### config.mk
export PLATFORM = asap7
export DESIGN_NAME = interconn_arbiter
export DESIGN_NICKNAME = d
export VERILOG_FILES = /design/src/rtl/interconn_arbiter.sv
export SDC_FILE = /design/constraint.sdc
export NUM_CORES = 2
export LEC_CHECK = 0
export ABC_AREA = 1
export CAP_MARGIN = 25
export CELL_PAD_IN_SITES_DETAIL_PLACEMENT = 1
export CELL_PAD_IN_SITES_GLOBAL_PLACEMENT = 1
export CORE_AREA = 0.5 0.5 49.8 50
export CORNER = BC
export CTS_BUF_LIST = BUFx4_ASAP7_75t_R BUFx8_ASAP7_75t_R
export CTS_CLUSTER_DIAMETER = 50
export CTS_CLUSTER_SIZE = 40
export DETAILED_ROUTE_END_ITERATION = 8
export DIE_AREA = 0 0 50.3 50.5
export DONT_BUFFER_PORTS = 1
export GPL_ROUTABILITY_DRIVEN = 1
export PLACE_DENSITY = 0.63
export RECOVER_POWER = 50
export SYNTH_ARGS = -nofsm -noshare
export SYNTH_HDL_FRONTEND = slang
export SYNTH_SLANG_ARGS = --single-unit
export TNS_END_PERCENT = 100
### constraint.sdc
# times in ps, capacitances in fF
create_clock -name clk -period 16250 [get_ports clk]
set_clock_uncertainty 5 [all_clocks]
set_input_delay 3250 -clock clk [delete_from_list [all_inputs] [get_ports clk]]
set_output_delay 3250 -clock clk [all_outputs]
set_load 3 [all_outputs]
### src/rtl/interconn_arbiter.sv
// interconn_arbiter: front-end scheduler for the MVU interconnect crossbar.
// Each cycle it grants a conflict-free set of source requests under rotating
// priority, then drives the crossbar send_* inputs from registers.
//
// Ports:
//   clk, clr            clock, asynchronous active-high reset
//   req_valid/req_ready valid/ready handshake per source (ready is combinational)
//   req_dst             per-source destination mask, slice [i*N +: N]
//   req_addr/req_word   per-source address and data payload
//   hold                1 = grant nothing this cycle
//   send_en/to/addr/word registered crossbar drive, one cycle after acceptance
//   conflict_cnt        saturating count of cycles with a blocked valid request
//   err_nodst           sticky: a request with an all-zero mask was accepted
//   err_clr             synchronous clear of err_nodst and conflict_cnt
module interconn_arbiter #(
  parameter int unsigned N     = 8,
  parameter int unsigned W     = 64,
  parameter int unsigned BADDR = 15,
  parameter int unsigned CW    = 32
) (
  input  logic               clk,
  input  logic               clr,
  input  logic [N-1:0]       req_valid,
  output logic [N-1:0]       req_ready,
  input  logic [N*N-1:0]     req_dst,
  input  logic [N*BADDR-1:0] req_addr,
  input  logic [N*W-1:0]     req_word,
  input  logic               hold,
  output logic [N-1:0]       send_en,
  output logic [N*N-1:0]     send_to,
  output logic [N*BADDR-1:0] send_addr,
  output logic [N*W-1:0]     send_word,
  output logic [CW-1:0]      conflict_cnt,
  output logic               err_nodst,
  input  logic               err_clr
);

  localparam int unsigned PW = (N > 1) ? $clog2(N) : 1;
  localparam int          NI = int'(N);

  logic [PW-1:0]      ptr_q, ptr_d;
  logic [N-1:0]       grant;
  logic [N-1:0]       claimed;
  logic [N-1:0]       has_dst;
  logic               found;
  logic               blocked;
  logic               nodst_acc;
  logic [N-1:0]       send_en_d;
  logic [N*N-1:0]     send_to_d;
  logic [N*BADDR-1:0] send_addr_d;
  logic [N*W-1:0]     send_word_d;

  // Rotating-priority greedy grant. The outer loop walks visit positions so
  // that the claimed mask accumulates in priority order starting at ptr_q.
  always_comb begin
    grant   = '0;
    claimed = '0;
    found   = 1'b0;
    ptr_d   = ptr_q;
    for (int k = 0; k < NI; k++) begin
      for (int i = 0; i < NI; i++) begin
        if (((i + NI - int'(ptr_q)) % NI) == k && !hold && req_valid[i] &&
            ((req_dst[i*NI +: NI] & claimed) == '0)) begin
          grant[i] = 1'b1;
          claimed  = claimed | req_dst[i*NI +: NI];
          // Pointer moves just past the first source granted in visit order.
          if (!found) begin
            found = 1'b1;
            ptr_d = PW'((i + 1) % NI);
          end
        end
      end
    end
  end

  assign req_ready = grant;

  always_comb begin
    has_dst     = '0;
    send_en_d   = '0;
    send_to_d   = '0;
    send_addr_d = '0;
    send_word_d = '0;
    for (int i = 0; i < NI; i++) begin
      has_dst[i]   = |req_dst[i*NI +: NI];
      send_en_d[i] = grant[i] & has_dst[i];
      if (send_en_d[i]) begin
        send_to_d[i*NI +: NI]                 = req_dst[i*NI +: NI];
        send_addr_d[i*int'(BADDR) +: BADDR]   = req_addr[i*int'(BADDR) +: BADDR];
        send_word_d[i*int'(W) +: W]           = req_word[i*int'(W) +: W];
      end
    end
  end

  assign blocked   = !hold && |(req_valid & ~grant);
  // Zero-mask requests are accepted but never reach the crossbar.
  assign nodst_acc = |(grant & ~has_dst);

  always_ff @(posedge clk or posedge clr) begin
    if (clr) begin
      ptr_q        <= '0;
      send_en      <= '0;
      send_to      <= '0;
      send_addr    <= '0;
      send_word    <= '0;
      conflict_cnt <= '0;
      err_nodst    <= 1'b0;
    end else begin
      ptr_q     <= ptr_d;
      send_en   <= send_en_d;
      send_to   <= send_to_d;
      send_addr <= send_addr_d;
      send_word <= send_word_d;
      if (err_clr) begin
        conflict_cnt <= '0;
        err_nodst    <= 1'b0;
      end else begin
        if (blocked && (conflict_cnt != '1)) begin
          conflict_cnt <= conflict_cnt + CW'(1);
        end
        if (nodst_acc) begin
          err_nodst <= 1'b1;
        end
      end
    end
  end

endmodule
==> flow_summary.toml <==
[clock_tree]
cts_sinks = 740
cts_buffers = 23
insertion_delay_ps = 87
htree_levels = 1
cts_setup_buffers = 0
cts_resized = 0
clk_path_buf_depth = 3
cts_tree = "built"
cts_hold_buf = 0
clk_pin_slew_ps = 36
cts_root_buf = "BUFx8"

[worst_setup_path]
crit_slowest_cell = "NOR2x1"
arrival_ps = 8295
cp.required_ps = 12995
setup.worst_path.end_class = "output port"
path_class = "input pin to output port"
max_stage_delay_ps = 69
start_kind = "input pin"
crit_fanout = 13
cp_top_family = "simple AND/OR/NAND/NOR gates"
cp.buffers_inverters = 8

[yosys]
ys_async_sr_fraction_pct = 100.0
synth-adder-area-share_pct = 0
synth_xor_area_share_pct = 0.08051
syn_area_per_cell_um2 = 0.1380
synth_cells = 5775
ys_seq_area_share_pct = 35.20
synth-compound-area-share_pct = 12.86
yosysTopAreaCell = "DFFASRHQNx1"
synth_most_common_cell = "INVx1"
synth_simple_gate_area_share_pct = 39.61
synth_top_area_share_pct = 35.20
ys_types = 53
synth_comb_area_leader = "simple AND/OR/NAND/NOR gates"
synth_warnings = 1
synth_area_leaders = "DFFASRHQNx1 35%, AND2x2 8.2%, NAND3x1 6.1%, OAI21x1 6.1%, INVx1 5.7%"
synth_flop_cell = "DFFASRHQNx1"
syn-cell-area_um2 = 796.8
synth_common_cells = "1039 x INVx1, 747 x AND2x2, 740 x DFFASRHQNx1"
ys_seq_elements = 740

[timing]
period_minus_slack_ps = 11550
max-slew-margin-rel_pct = -36.13
post-route-period-util_pct = 71.08
grt_setup_unrepaired = "false"
worst_pin_slew_ps = 435.6
maxSlewViolCount = 99
setup_tns_ps = 0
hold_viol_final = 0
setup_viol = 0
fmax_mhz = 86.58
hold_ws_ps = 34.10

[pwr]
irDropWorstVdd_mv = 0.1805
powerDensity_nw_per_um2 = 636.8
leakage_nw = 396.4
p_total_mw = 0.5160

[floorplan]
ios = 1453
rows = 183
dieHeight_um = 50.50
core_area_um2 = 2433
start_util_pct = 32.75
die_w_um = 50.30
design.die.area_um2 = 2540

[layout]
area_growth_pct = 1.687
nets = 7023
fin_cells = 6774
drive_gt1_share_pct = 23.97
fillers = 13490
diodes = 0

[detailed_routing]
routedWlPerCell_um = 5.135
ant_nets = 0
drc = 0
wirelength_um = 34790
viasPerCell = 8.539
dr.pass1.iters = 4
drt_iter0_markers = 1183
vias = 57846

[run_status]
failed_checks = "capacitance limit, slew limit"
run_status = "complete, but fails checks"

[place]
place_inst = 6745
io_buffers = 0
hpwlAfterDp_um = 28490
gp_routability_congestion = 0.8111

[job]
drv_cap = 1

[grt]
grt_pass1_wl_um = 44290
grt_overflow_total = 0
grt_max_degree = 113
grt_pass1_vias = 49554
gr-usage-all-layers_pct = 15.81

[hold_path]
hold_class = "flop to flop"
==> power breakdown <==
group | switching [mW] | leakage (nW) | internal [mW]
Combinational | 0.272 | 317 | 0.117
Clock | 0.0213 | 4.22 | 0.00704
Sequential | 0.0139 | 75.2 | 0.0847
==> final timing paths <==
check | from | endpoint | slack [ps] | depth (start not counted)
max in group asynchronous | clr | send_word[357] | 12531 | 6
min in group asynchronous | clr | send_word[154] | 3192 | 1
worst min register to register | conflict_cnt[20] | conflict_cnt[20] | 34 | 1
worst max register to register | ptr_q[1] | send_word[491] | 10908 | 274
worst min-delay path | conflict_cnt[20] | conflict_cnt[20] | 34 | 1
worst max-delay path | hold | req_ready[7] | 4700 | 272
==> metal layers <==
layer  vias up  routed length, um  GRT usage [%]
M7           -                 12              0
M6          18                267         0.9615
M5          73               2118          5.291
M4        1385               6356          11.70
M3        5747              14790          28.67
M2       32793              11240          32.32
M1       17830                  -              -
==> worst reg2reg max path: cells and delay by family, from the launching register on <==
family	cells	stage delay, ps
flip-flops	1	93
buffers and inverters	9	159
AO/OA/AOI/OAI	76	1352
AND/OR/NAND/NOR	189	3712
==> metrics by stage <==
stage | setup WS [ps] | utilization, % | instance area, um^2
floorplan | 5540 | - | 829.2
global placement | 4885 | 33.07 | 804.7
detailed placement | 4834 | 33.08 | 805.0
CTS | 4829 | 33.30 | 810.2
global route | 4546 | 33.30 | 810.3
finish | 4700 | 33.30 | 810.3
==> kinds of logic (layout without fill, tap and decap cells) <==
family          Yosys count  after routing
simple gates           2695           2695
buf+inv                1448           1250
compound gates          887            887
flops                   740            740
xor+xnor                  4              4
other cells               1            740
==> registers in the layout, summed over array words and instances, names as in the netlist <==
name / cells
err_nodst: 1
ptr_q: 3
send_addr: 120
conflict_cnt: 32
send_en: 8
send_to: 64
send_word: 512
==> placed cells by master, fill, tap and decap left out, drive strengths merged <==
cell type / instances
AND2: 755
AND3: 58
AND4: 15
AND5: 17
AO21: 65
AO221: 6
AO31: 1
AO32: 3
AOI21: 329
AOI211: 3
AOI22: 5
AOI221: 2
BUF: 63
CKINVDC: 4
DFFASRHQN: 740
INV: 1183
NAND2: 517
NAND3: 377
NOR2: 716
NOR3: 234
OA21: 40
OA211: 7
OAI21: 414
OAI22: 12
OR2: 3
OR4: 3
TIEHI: 740
XOR2: 4
==> final cells by class <==
class | count | area (um^2) | share of cell area, %
Sequential cell | 740 | 280.5 | 34.62
Timing Repair Buffer | 40 | 4.053 | 0.5002
Inverter | 1184 | 55.65 | 6.868
Multi-Input combinational cell | 3586 | 419.1 | 51.73
Clock buffer | 23 | 4.024 | 0.4966
Tap cell | 458 | 13.36 | 1.648
Clock inverter | 3 | 1.181 | 0.1457
Tie cell | 740 | 32.37 | 3.995
Power figures use the tool's default switching activity.
